`src/rtl/accum_xcel_seq_pkg.sv`:
```
// Shared widths and FSM state encoding for the accumulate-accelerator command sequencer.
package accum_xcel_seq_pkg;

    localparam int unsigned SIZE_W = 14;
    localparam int unsigned RES_W  = 32;
    localparam int unsigned CYC_W  = 16;

    // Explicit encodings keep the state register bit-compatible with the legacy design.
    typedef enum logic [1:0] {
        ST_IDLE = 2'd0,
        ST_GO   = 2'd1,
        ST_WAIT = 2'd2,
        ST_RESP = 2'd3
    } state_t;

endpackage

```
`src/rtl/sat_counter.sv`:
```
// Latency counter: synchronous clear, counts up while enabled, sticks at all-ones.
module sat_counter
    import accum_xcel_seq_pkg::*;
(
    input  logic             clk,
    input  logic             rst,
    input  logic             clear,
    input  logic             enable,
    output logic [CYC_W-1:0] count
);

    always_ff @(posedge clk) begin
        if (rst || clear) begin
            count <= '0;
        end else if (enable && (count != '1)) begin
            count <= count + CYC_W'(1);
        end
    end

endmodule

```
`src/rtl/accum_xcel_cmd_seq.sv`:
```
// Command sequencer: launches one accumulate job, waits for the result or a timeout,
// and holds the captured sum and go-to-result latency until the response is taken.
module accum_xcel_cmd_seq
    import accum_xcel_seq_pkg::*;
#(
    parameter logic [CYC_W-1:0] p_timeout = 16'd60000
) (
    input  logic              clk,
    input  logic              rst,
    input  logic              cmd_val,
    output logic              cmd_rdy,
    input  logic [SIZE_W-1:0] cmd_size,
    output logic              xcel_go,
    output logic [SIZE_W-1:0] xcel_size,
    input  logic              xcel_result_val,
    input  logic [RES_W-1:0]  xcel_result,
    output logic              resp_val,
    input  logic              resp_rdy,
    output logic [RES_W-1:0]  resp_result,
    output logic [CYC_W-1:0]  resp_cycles,
    output logic              resp_err,
    output logic              busy
);

    state_t             state;
    state_t             state_nxt;
    logic [SIZE_W-1:0]  size_q;
    logic [RES_W-1:0]   result_q;
    logic [CYC_W-1:0]   cycles_q;
    logic               err_q;
    logic [CYC_W-1:0]   cnt;
    logic               cnt_clear;
    logic               cnt_en;
    logic               accept;
    logic               timed_out;

    assign accept    = cmd_val && (state == ST_IDLE);
    assign timed_out = (cnt == p_timeout);
    assign cnt_clear = accept;
    assign cnt_en    = (state == ST_GO) || (state == ST_WAIT);

    sat_counter u_cnt (
        .clk    (clk),
        .rst    (rst),
        .clear  (cnt_clear),
        .enable (cnt_en),
        .count  (cnt)
    );

    always_comb begin
        state_nxt = state;
        case (state)
            ST_IDLE: if (cmd_val) state_nxt = (cmd_size != '0) ? ST_GO : ST_RESP;
            ST_GO:   state_nxt = ST_WAIT;
            ST_WAIT: if (xcel_result_val || timed_out) state_nxt = ST_RESP;
            ST_RESP: if (resp_rdy) state_nxt = ST_IDLE;
            default: state_nxt = ST_IDLE;
        endcase
    end

    always_ff @(posedge clk) begin
        if (rst) begin
            state    <= ST_IDLE;
            size_q   <= '0;
            result_q <= '0;
            cycles_q <= '0;
            err_q    <= 1'b0;
        end else begin
            state <= state_nxt;
            case (state)
                ST_IDLE: begin
                    if (cmd_val) begin
                        // Zero-size jobs go straight to RESP, so the cleared values are the response.
                        if (cmd_size != '0) size_q <= cmd_size;
                        result_q <= '0;
                        cycles_q <= '0;
                        err_q    <= 1'b0;
                    end
                end
                ST_WAIT: begin
                    // A result arriving on the timeout cycle takes priority over the abort.
                    if (xcel_result_val) begin
                        result_q <= xcel_result;
                        cycles_q <= cnt;
                        err_q    <= 1'b0;
                    end else if (timed_out) begin
                        result_q <= '0;
                        cycles_q <= p_timeout;
                        err_q    <= 1'b1;
                    end
                end
                default: ;
            endcase
        end
    end

    assign cmd_rdy     = (state == ST_IDLE);
    assign busy        = (state != ST_IDLE);
    assign xcel_go     = (state == ST_GO);
    assign xcel_size   = size_q;
    assign resp_val    = (state == ST_RESP);
    assign resp_result = result_q;
    assign resp_cycles = cycles_q;
    assign resp_err    = err_q;

endmodule

```
`config.mk`:
```
export PLATFORM = ihp-sg13g2
export DESIGN_NAME = accum_xcel_cmd_seq
export DESIGN_NICKNAME = d
export VERILOG_FILES = /design/src/rtl/accum_xcel_seq_pkg.sv /design/src/rtl/sat_counter.sv /design/src/rtl/accum_xcel_cmd_seq.sv
export SDC_FILE = /design/constraint.sdc
export NUM_CORES = 1
export LEC_CHECK = 0
export ABC_AREA = 1
export ABC_CLOCK_PERIOD_IN_PS = 1400
export BUFFER_PORTS_ARGS = -buffer_cell sg13g2_buf_2
export CAP_MARGIN = 20
export CORE_MARGIN = 22
export CORE_UTILIZATION = 49
export DETAILED_ROUTE_END_ITERATION = 7
export PLACE_DENSITY = 0.79
export SLEW_MARGIN = 20
export SYNTH_ARGS = -nofsm -noshare
export SYNTH_HDL_FRONTEND = slang
export SYNTH_HIERARCHICAL = 1
export SYNTH_SLANG_ARGS = --single-unit
```
`constraint.sdc`:
```
create_clock -name clk -period 1.4 [get_ports clk]
set_input_delay 0.14 -clock clk [delete_from_list [all_inputs] [get_ports clk]]
set_output_delay 0.14 -clock clk [all_outputs]
set_load 0.1 [all_outputs]
```
==> insert_results.sql, run 1 <==
INSERT INTO impl_metrics (metric_group, metric, value, unit) VALUES
('cts', 'insertion_delay_to_the_later_sink_of_the_worst_skew_pair', '0.34', 'ns'),
('route', 'avgViaCountPerCell', '5.02', ''),
('route', 'detail-route-antenna-nets', '0', ''),
('floorplan', 'placeableCoreArea', '15000', 'µm²'),
('route', 'postRouteWirelength', '16.6', 'mm'),
('synth', 'synthesis.area_per_instance', '16.4', 'µm²'),
('cts', 'h-tree-depth', '4', ''),
('cts', 'numCtsBuffers', '17', ''),
('floorplan', 'well_tap_count', '0', ''),
('cts', 'tritoncts', 'built', ''),
('floorplan', 'io_pins', '118', ''),
('final_layout', 'num_antenna_cells', '0', ''),
('timing', 'clock.fmax', '674', 'MHz'),
('timing', 'setup_repair_after_global_routing_missed_its_margin', 'true', ''),
('floorplan', 'core.rowCount', '32', ''),
('synth', 'synth_area', '7600', 'µm²'),
('global_routing', 'grt_max_degree', '17', ''),
('place', 'port_buffers', '117', ''),
('synth', 'seq_area_frac_synth', '0.522', ''),
('route', 'detailroute.via_count', '3845', ''),
('timing', 'timing_worst_slew_pin_value', '0.320', 'ns'),
('final_layout', 'multiInputGateArea', '3060', 'µm²'),
('final_layout', 'drive_gt1_frac', '0.351', ''),
('critical_path', 'worstSetupEndpointType', 'flip-flop', ''),
('floorplan', 'initial_core_util', '0.505', ''),
('timing', 'final.setup_skew', '0.00682', 'ns'),
('timing', 'setup_viol', '13', ''),
('place', 'placed_standard_cell_area', '9390', 'µm²'),
('critical_path', 'worstPathArrival', '1.69', 'ns'),
('timing', 'final.period_utilization', '1.06', ''),
('synth', 'synth_warnings', '4', ''),
('final_layout', 'nFillCells', '718', ''),
('floorplan', 'chipWidth', '169', 'µm'),
('route', 'drt_pass1_iterations', '6', ''),
('place', 'hpwl', '12.7', 'mm'),
('timing', 'worst_slew_margin_rel', '0.872', ''),
('timing', 'drv_fanout', '1', ''),
('synth', 'syn-instance-count', '463', ''),
('global_routing', 'grt_use_total', '0.0799', ''),
('timing', 'finalCriticalPeriod', '1.48', 'ns'),
('synth', 'synth.ff_latch_count', '81', ''),
('power_and_ir_drop', 'ir_drop', '17.2', 'mV'),
('power_and_ir_drop', 'leakage_dissipation', '347', 'nW'),
('outcome', 'violations_in_the_final_reports', 'fanout limit, setup timing', ''),
('route', 'avgRoutedWirePerCell', '21.6', 'µm'),
('critical_path', 'crit_path_max_fanout', '5', ''),
('final_layout', 'synthToLayoutAreaGrowth', '39.0', '%'),
('route', 'drc_markers', '0', ''),
('timing', 'finalHoldViolCount', '0', ''),
('global_routing', 'global_route_wire_length_before_repair', '26.0', 'mm'),
('route', 'detail_route.iter0.violations', '212', ''),
('critical_path', 'crit_path_start_kind', 'flip-flop', ''),
('min_path', 'hold_path.class', 'in -> reg', ''),
('cts', 'cts.clk_slew.worst_paths', '0.03', 'ns'),
('cts', 'clock-root-buffer', 'sg13g2_buf_4', ''),
('critical_path', 'ws_path_type', 'reg -> reg', ''),
('floorplan', 'die-area', '28400', 'µm²'),
('cts', 'clockBufferDepth', '2', ''),
('global_routing', 'antenna_violations_before_repair', '0', ''),
('timing', 'final_max_slew_viol_count', '0', ''),
('outcome', 'outcome', 'complete, but fails checks', ''),
('power_and_ir_drop', 'pwrdens', '593', 'nW/µm²'),
('critical_path', 'worst_ep_required_time', '1.61', 'ns'),
('global_routing', 'first_global_vias', '4012', ''),
('job', 'cap_violations', '0', ''),
('final_layout', 'final_area', '10600', 'µm²'),
('power_and_ir_drop', 'fin_total_pwr', '6.27', 'mW'),
('timing', 'timing.final.ws_setup', '-0.0832', 'ns'),
('cts', 'cts.sinks', '81', ''),
('final_layout', 'finalCoreUtilization', '0.703', ''),
('timing', 'fin_worst_hold_slack', '0.0143', 'ns'),
('final_layout', 'ff_latch_area', '3980', 'µm²'),
('synth', 'synth.lib_cells_used.distinct', '25', ''),
('global_routing', 'grt-ovfl-total', '0', ''),
('place', 'pre_cts_slack', '-0.0967', 'ns'),
('final_layout', 'finish.net_count', '804', ''),
('floorplan', 'die_y', '169', 'µm'),
('place', 'place.gp.congestion', '0.590', '');
-- through the flow --
step | setup TNS, ns | cells
after global placement | 0 | 691
after detailed placement | -0.426 | 691
after global routing | -1.69 | 766
final | -0.589 | 766
after CTS | -0.228 | 760
after floorplan | -3.40 | 542
-- state kept, by name, indices dropped and copies added, names as in the netlist --
signal and count:
state 2, xcel_size 14, resp_err 1, resp_result 32, u_cnt/count 16, resp_cycles 16
-- what timing repair did --
| item | 4_1_cts | 5_1_grt |
|---|---|---|
| hold endpoints to repair | 31 | 1 |
| setup buffers | 6 | 7 |
| endpoints found under the setup margin | 11 | 47 |
| pin swaps | 1 | 7 |
| resized for setup | 10 | 12 |
| hold buffers | 31 | 1 |
-- worst paths after layout --
check,start,end,slack (ns),depth (start not counted)
hold / removal,rst,resp_result[0],0.01,2
setup reg to reg,u_cnt/count[2],u_cnt/count[1],-0.08,11
hold reg to reg,xcel_size[12],xcel_size[12],0.29,2
setup / recovery,u_cnt/count[2],u_cnt/count[1],-0.08,11
-- synth_stat cells (all sizes together) --
| master | count | area (µm²) |
|---|---|---|
| nand2 | 132 | 1110 |
| dfrbpq | 81 | 3970 |
| a21oi | 73 | 880 |
| inv | 44 | 249 |
| nor2 | 44 | 330 |
| buf | 22 | 392 |
| o21ai | 21 | 191 |
| nand3 | 15 | 136 |
| nand4 | 8 | 87.1 |
| nor3 | 7 | 85.3 |
| xnor2 | 5 | 72.6 |
| nand2b | 4 | 36.3 |
| nor2b | 3 | 27.2 |
| tiehi | 2 | 14.5 |
| and2 | 1 | 9.07 |
| nor4 | 1 | 10.9 |
-- power breakdown --
group | internal [mW] | switching (mW)
Sequential | 3.32 | 0.0530
Clock | 0.894 | 0.648
Combinational | 0.401 | 0.950
Total | 4.61 | 1.65
-- metal layers --
metal / wire length, µm / global-route usage / up-vias
Metal4: 447 / 0.00112 / 0
Metal5: 0 / 0 / -
Metal3: 7100 / 0.121 / 81
Metal1: - / - / 2058
Metal2: 9040 / 0.207 / 1706
-- area by class of cell --
class | count | share of cell area
inverter | 44 | 0.0249
clock buffer | 17 | 0.0371
timing repair buffer | 214 | 0.208
clock inverter | 15 | 0.00773
multi-input combinational | 314 | 0.290
tie | 81 | 0.0556
sequential | 81 | 0.377
-- placed cells by master, fill, tap and decap left out, drive strengths merged --
| master | instances |
|---|---|
| buf | 199 |
| nand2 | 132 |
| tiehi | 81 |
| dfrbpq | 81 |
| a21oi | 73 |
| inv | 59 |
| nor2 | 44 |
| dlygate4sd3 | 32 |
| o21ai | 21 |
| nand3 | 15 |
| nand4 | 8 |
| nor3 | 7 |
| xnor2 | 5 |
| nand2b | 4 |
| nor2b | 3 |
| and2 | 1 |
| nor4 | 1 |
-- cells by family after synthesis --
kind of cell           after synthesis  share of synthesized area
other                                2                    0.00191
AO/OA/AOI/OAI                       94                      0.141
flip-flops                          81                      0.522
AND/OR/NAND/NOR                    215                      0.241
XOR/XNOR                             5                    0.00955
buffers and inverters               66                     0.0843
-- worst max-delay path: stages (launching register included) --
cell and delay [ns]:
sg13g2_dfrbpq_2 0.20, sg13g2_inv_4 0.03, sg13g2_nor3_2 0.11, sg13g2_nand4_1 0.16, sg13g2_nor3_2 0.11, sg13g2_nand3_1 0.13, sg13g2_nor3_2 0.10, sg13g2_nand3_1 0.17
sg13g2_buf_2 0.16, sg13g2_nand3_1 0.07, sg13g2_nand2_1 0.06, sg13g2_nor2_1 0.06
Power figures use the tool's default switching activity.
==> run 2: changes to the inputs <==
Settings changed: GPL_TIMING_DRIVEN from default to 0.
==> run 2 against run 1 <==
Clock skew down 0.0026 ns. Final cell count up 2.1%. Register-to-register slack worse by 0.19 ns. First-iteration DRC count down 7.5%. Flip-flop and latch count unchanged. Sequential share of layout area down 1.7 points. The flow still finishes with violations (fanout limit, setup timing). Die area unchanged. Critical path depth up 3. Via count up 3.5%.
==> insert_results.sql, run 2 (synthesized netlist as in run 1, its figures left out) <==
INSERT INTO impl_metrics (metric_group, metric, value, unit) VALUES
('floorplan', 'well_tap_count', '0', ''),
('power_and_ir_drop', 'leakage_dissipation', '335', 'nW'),
('cts', 'numCtsBuffers', '17', ''),
('final_layout', 'drive_gt1_frac', '0.373', ''),
('place', 'place.gp.congestion', '0.590', ''),
('floorplan', 'io_pins', '118', ''),
('floorplan', 'placeableCoreArea', '15000', 'µm²'),
('timing', 'final.setup_skew', '0.00418', 'ns'),
('outcome', 'outcome', 'complete, but fails checks', ''),
('place', 'hpwl', '12.9', 'mm'),
('floorplan', 'die_y', '169', 'µm'),
('final_layout', 'layout.cells.most_common', 'sg13g2_buf_2', ''),
('power_and_ir_drop', 'ir_drop', '9.57', 'mV'),
('global_routing', 'grt_max_degree', '17', ''),
('timing', 'setup_viol', '16', ''),
('timing', 'final_max_slew_viol_count', '0', ''),
('global_routing', 'global_route_wire_length_before_repair', '27.1', 'mm'),
('cts', 'cts.sinks', '81', ''),
('critical_path', 'worst_ep_required_time', '1.61', 'ns'),
('critical_path', 'crit_path_max_fanout', '8', ''),
('place', 'pre_cts_slack', '-0.428', 'ns'),
('critical_path', 'slowest_delay', '0.19', 'ns'),
('place', 'placed_cells_incl_taps', '684', ''),
('timing', 'drv_fanout', '1', ''),
('timing', 'finalHoldViolCount', '0', ''),
('timing', 'setup_tns', '-3.59', 'ns'),
('final_layout', 'finish.net_count', '820', ''),
('floorplan', 'core.rowCount', '32', ''),
('place', 'port_buffers', '117', ''),
('global_routing', 'first_global_vias', '4059', ''),
('timing', 'worst_slew_margin_rel', '0.891', ''),
('final_layout', 'largest_register_ffs', '32', ''),
('timing', 'clock.fmax', '598', 'MHz'),
('route', 'detail_route.iter0.violations', '196', ''),
('cts', 'cts.clk_slew.worst_paths', '0.04', 'ns'),
('critical_path', 'cpMaxStageDelayCell', 'sg13g2_dfrbpq_2', ''),
('route', 'avgViaCountPerCell', '5.09', ''),
('global_routing', 'grt-ovfl-total', '0', ''),
('timing', 'finalCriticalPeriod', '1.67', 'ns'),
('route', 'detailroute.via_count', '3979', ''),
('timing', 'timing_worst_slew_pin_value', '0.274', 'ns'),
('power_and_ir_drop', 'pwrdens', '580', 'nW/µm²'),
('final_layout', 'num_antenna_cells', '0', ''),
('cts', 'tritoncts', 'built', ''),
('cts', 'clockBufferDepth', '2', ''),
('route', 'postRouteWirelength', '17.7', 'mm'),
('cts', 'insertion_delay_to_the_later_sink_of_the_worst_skew_pair', '0.33', 'ns'),
('outcome', 'violations_in_the_final_reports', 'fanout limit, setup timing', ''),
('route', 'detail-route-antenna-nets', '0', ''),
('floorplan', 'chipWidth', '169', 'µm'),
('min_path', 'hold_path.class', 'in -> reg', ''),
('cts', 'h-tree-depth', '4', ''),
('timing', 'final.period_utilization', '1.19', ''),
('floorplan', 'die-area', '28400', 'µm²'),
('job', 'cap_violations', '0', ''),
('final_layout', 'stdcell_count', '782', ''),
('timing', 'setup_repair_after_global_routing_missed_its_margin', 'true', ''),
('timing', 'timing.final.ws_setup', '-0.272', 'ns'),
('cts', 'clock-root-buffer', 'sg13g2_buf_4', ''),
('final_layout', 'synthToLayoutAreaGrowth', '45.9', '%'),
('global_routing', 'grt_use_total', '0.0840', ''),
('critical_path', 'crit_chain', 'nand2_2 > nor3_2 > nand4_1 > nor3_2 > nand3_1 > buf_1 > nor3_2 > nand3_1 > buf_8 > buf_16 > buf_16 > nand3_1 > nand2_1 > nor2b_1', ''),
('final_layout', 'most-common-layout-cells', 'sg13g2_buf_2 (122), sg13g2_tiehi (81), sg13g2_nand2_1 (76)', ''),
('route', 'avgRoutedWirePerCell', '22.7', 'µm'),
('critical_path', 'crit_path_start_kind', 'flip-flop', ''),
('critical_path', 'worstSetupEndpointType', 'flip-flop', ''),
('route', 'drc_markers', '0', ''),
('route', 'drt_pass1_iterations', '4', ''),
('critical_path', 'worstPathArrival', '1.88', 'ns'),
('critical_path', 'ws_path_type', 'reg -> reg', ''),
('global_routing', 'antenna_violations_before_repair', '0', ''),
('floorplan', 'initial_core_util', '0.505', '');
[run 2: stage by stage]
step,utilization,instance area (µm²),hold WS [ns],power (mW)
2_1_floorplan,-,8250,0.254,4.43
5_1_grt,0.737,11100,0.00468,6.65
3_3_place_gp,0.619,9320,0.275,4.69
3_5_place_dp,0.632,9500,0.277,4.75
4_1_cts,0.721,10800,0.00349,6.38
6_report,0.737,11100,0.0278,6.43
[run 2: repair_timing]
item,4_1_cts,5_1_grt
hold buffers,32,4
gates resized for setup,35,29
setup endpoints to repair,53,63
endpoints found under the hold margin,32,4
pin swaps,10,14
setup buffers,26,15
[run 2: path summary, 6_finish.rpt]
path	slack (ns)	depth (start not counted)	startpoint	end
hold reg to reg	0.28	2	xcel_size[13]	xcel_size[13]
setup reg to reg	-0.27	14	u_cnt/count[1]	u_cnt/count[3]
setup / recovery	-0.27	14	u_cnt/count[1]	u_cnt/count[3]
hold / removal	0.03	3	cmd_size[7]	xcel_size[7]
[run 2: area by class of cell]
type	instances	area, µm²
sequential	81	3980
fill	657	3950
multi-input combinational	314	3100
timing repair buffer	208	2230
tie	81	588
buffer	22	446
clock buffer	17	392
inverter	44	263
clock inverter	15	81.6
[run 2: critical path: cells and delay by family, from the launching register on]
| kind | cells | cell delay, ns |
|---|---|---|
| buf+inv | 4 | 0.37 |
| simple gates | 10 | 0.97 |
| flops | 1 | 0.19 |
[run 2: power by group]
group	total, mW	internal, mW	switching [mW]
sequential	3.38	3.32	0.0573
clock	1.54	0.893	0.642
combinational	1.52	0.525	0.992
[run 2: routing by layer]
| layer | global-route usage | vias to the layer above | routed length (µm) | part of all wire |
|---|---|---|---|---|
| Metal5 | 0 | - | 0 | 0 |
| Metal1 | - | 2097 | - | - |
| Metal3 | 0.124 | 91 | 7410 | 0.42 |
| Metal2 | 0.223 | 1791 | 9860 | 0.56 |
| Metal4 | 0 | 0 | 452 | 0.026 |
==> run 3: changes to the inputs <==
Settings changed: CORE_ASPECT_RATIO from default to 0.8, CORE_MARGIN 22 to default, CORE_UTILIZATION 49 to 30, PLACE_DENSITY 0.79 to default.
==> run 3 against run 2 <==
The flow still finishes with violations (fanout limit, setup timing). Total power is 14% higher. Non-clock buffer count fell by 12. Global-route usage down 2.1 points. Worst setup slack better by 0.0039 ns. Cell area shrank 0.29%. Via count shrank 3.0%. Die area increased by 33%. Critical path type unchanged.
==> insert_results.sql, run 3 (synthesized netlist as in run 1, its figures left out) <==
INSERT INTO impl_metrics (metric_group, metric, value, unit) VALUES
('cts', 'insertion_delay_to_the_later_sink_of_the_worst_skew_pair', '0.30', 'ns'),
('power_and_ir_drop', 'power_frac_clock', '0.346', ''),
('place', 'pre_cts_slack', '-0.451', 'ns'),
('global_routing', 'grt_max_degree', '17', ''),
('cts', 'numCtsBuffers', '17', ''),
('final_layout', 'drive_gt1_frac', '0.378', ''),
('route', 'drt_pass1_iterations', '4', ''),
('final_layout', 'synthToLayoutAreaGrowth', '45.5', '%'),
('route', 'avgRoutedWirePerCell', '23.1', 'µm'),
('critical_path', 'reg2reg_slack', '-0.27', 'ns'),
('final_layout', 'num_antenna_cells', '0', ''),
('power_and_ir_drop', 'share_seq_of_total_power', '0.462', ''),
('final_layout', 'finish.net_count', '808', ''),
('final_layout', 'stdcell_count', '770', ''),
('final_layout', 'layout.cells.most_common', 'sg13g2_buf_2', ''),
('route', 'detail-route-antenna-nets', '0', ''),
('global_routing', 'global_route_wire_length_before_repair', '26.9', 'mm'),
('timing', 'setup_repair_after_global_routing_missed_its_margin', 'true', ''),
('critical_path', 'worst_ep_required_time', '1.56', 'ns'),
('floorplan', 'initial_core_util', '0.306', ''),
('global_routing', 'grt_use_total', '0.0629', ''),
('floorplan', 'die_y', '177', 'µm'),
('cts', 'clockBufferDepth', '2', ''),
('cts', 'cts.clk_slew.worst_paths', '0.03', 'ns'),
('global_routing', 'grt-ovfl-total', '0', ''),
('floorplan', 'placeableCoreArea', '24800', 'µm²'),
('floorplan', 'die-area', '37800', 'µm²'),
('outcome', 'violations_in_the_final_reports', 'fanout limit, setup timing', ''),
('cts', 'tritoncts', 'built', ''),
('cts', 'cts.sinks', '81', ''),
('critical_path', 'crit_path_max_fanout', '7', ''),
('route', 'detail_route.iter0.violations', '170', ''),
('min_path', 'hold_path.class', 'in -> reg', ''),
('timing', 'worst_slew_margin_rel', '0.893', ''),
('place', 'place.gp.congestion', '0.462', ''),
('route', 'detailroute.via_count', '3861', ''),
('critical_path', 'worstPathArrival', '1.83', 'ns'),
('route', 'drt-metal2-wl', '9.29', 'mm'),
('timing', 'final_max_slew_viol_count', '0', ''),
('floorplan', 'chipWidth', '213', 'µm'),
('place', 'hpwl', '13.0', 'mm'),
('timing', 'finalHoldViolCount', '0', ''),
('floorplan', 'io_pins', '118', ''),
('timing', 'setup_tns', '-3.28', 'ns'),
('power_and_ir_drop', 'pwrdens', '663', 'nW/µm²'),
('cts', 'clock-root-buffer', 'sg13g2_buf_8', ''),
('route', 'drc_markers', '0', ''),
('critical_path', 'worstSetupEndpointType', 'flip-flop', ''),
('floorplan', 'well_tap_count', '0', ''),
('timing', 'timing.final.ws_setup', '-0.268', 'ns'),
('floorplan', 'core.rowCount', '37', ''),
('critical_path', 'rr_startpoint', 'u_cnt/count[1]', ''),
('timing', 'finalCriticalPeriod', '1.67', 'ns'),
('route', 'postRouteWirelength', '17.8', 'mm'),
('timing', 'final.period_utilization', '1.19', ''),
('timing', 'setup_viol', '16', ''),
('critical_path', 'worstReg2RegEnd', 'u_cnt/count[5]', ''),
('route', 'metal3RoutedLength', '7.86', 'mm'),
('power_and_ir_drop', 'leakage_dissipation', '934', 'nW'),
('min_path', 'holdCritStartpoint', 'xcel_result[13]', ''),
('place', 'placed_cells_incl_taps', '684', ''),
('power_and_ir_drop', 'share_comb_of_total_power', '0.192', ''),
('timing', 'drv_fanout', '1', ''),
('global_routing', 'first_global_vias', '4009', ''),
('place', 'placed_standard_cell_area', '9500', 'µm²'),
('final_layout', 'nFillCells', '1490', ''),
('power_and_ir_drop', 'netSwitchingPower', '1.82', 'mW'),
('place', 'port_buffers', '117', ''),
('power_and_ir_drop', 'power.switching_fraction', '0.248', ''),
('final_layout', 'final_area', '11100', 'µm²'),
('timing', 'final.setup_skew', '0.00952', 'ns'),
('critical_path', 'ws_path_type', 'reg -> reg', ''),
('timing', 'clock.fmax', '599', 'MHz'),
('timing', 'timing_worst_slew_pin_value', '0.269', 'ns'),
('outcome', 'outcome', 'complete, but fails checks', ''),
('critical_path', 'worst-r2r-cell-count', '13', ''),
('min_path', 'hold_end', 'resp_result[13]', ''),
('final_layout', 'largest_register_ffs', '32', ''),
('power_and_ir_drop', 'p_int', '5.51', 'mW'),
('cts', 'h-tree-depth', '4', ''),
('job', 'cap_violations', '0', ''),
('route', 'avgViaCountPerCell', '5.01', ''),
('power_and_ir_drop', 'ir_drop', '10.9', 'mV'),
('route', 'dr_wl_metal4', '598', 'µm'),
('power_and_ir_drop', 'fin_total_pwr', '7.33', 'mW'),
('min_path', 'min_path_cells', '3', ''),
('critical_path', 'crit_path_start_kind', 'flip-flop', ''),
('final_layout', 'most-common-layout-cells', 'sg13g2_buf_2 (122), sg13g2_tiehi (81), sg13g2_nand2_1 (79)', ''),
('global_routing', 'antenna_violations_before_repair', '0', '');
## run 3: cell count changes in the layout (fill, tap and decap cells not counted), moves of 6 or more
cell / delta
sg13g2_dlygate4sd3_1: -30
sg13g2_nor2_2: -6
sg13g2_buf_16: +16
sg13g2_buf_1: +17
sg13g2_nor2_1: +6
sg13g2_buf_8: -20
## run 3: critical path, cell delays in order (launching register included)
cell and delay, ns:
sg13g2_dfrbpq_2 0.19, sg13g2_nand2_2 0.06, sg13g2_nor3_2 0.11, sg13g2_nand4_1 0.15, sg13g2_buf_1 0.11, sg13g2_nor3_2 0.09
sg13g2_nand3_1 0.13, sg13g2_nor3_2 0.10, sg13g2_nand3_1 0.13, sg13g2_buf_8 0.12, sg13g2_buf_16 0.08, sg13g2_nand2_2 0.10
sg13g2_nand2_2 0.09, sg13g2_a21oi_2 0.08
## run 3: layer usage
metal,vias up,global-route usage,part of all wire
Metal1,2071,-,-
Metal2,1685,0.155,0.52
Metal3,103,0.102,0.44
Metal4,2,0.00106,0.034
Metal5,-,0,0.00034
## run 3: worst max path at each step
stage,from,to,slack [ns],cells past startpoint
2_1_floorplan,state[1],resp_cycles[10],-0.08,9
3_3_place_gp,u_cnt/count[2],u_cnt/count[10],-0.28,11
3_5_place_dp,u_cnt/count[2],u_cnt/count[3],-0.45,13
4_1_cts,u_cnt/count[0],u_cnt/count[10],-0.25,13
5_1_grt,u_cnt/count[1],u_cnt/count[2],-0.38,15
6_report,u_cnt/count[1],u_cnt/count[5],-0.27,13
## run 3: cell type report
class | count | area [µm²] | share of cell area
timing repair buffer | 196 | 1830 | 0.166
tie | 81 | 588 | 0.0532
inverter | 44 | 259 | 0.0235
clock buffer | 17 | 749 | 0.0678
clock inverter | 15 | 81.6 | 0.00738
multi-input combinational | 314 | 3120 | 0.282
buffer | 22 | 446 | 0.0404
sequential | 81 | 3980 | 0.360
## run 3: power by group through the flow
stage / combinational, mW / sequential, mW / clock (mW)
floorplan: 0.630 / 3.80 / 0
global placement: 1.31 / 3.41 / 0
detailed placement: 1.35 / 3.41 / 0
CTS: 1.38 / 3.38 / 2.59
global route: 1.51 / 3.39 / 2.69
finish: 1.41 / 3.38 / 2.54
## run 3: metrics by stage
stage,util,hold WS (ns)
floorplan,-,0.254
global placement,0.375,0.278
detailed placement,0.382,0.281
CTS,0.438,0.0164
global route,0.445,0.0000609
finish,0.445,0.0253
## run 3: repair_timing
item                       in CTS  in global routing
hold endpoints to repair        0                  6
resized for setup              30                 21
gates cloned                    0                  0
hold buffers                    0                  6
setup buffers                  55                 11
pin swaps                      11                 16
setup endpoints to repair      51                 52
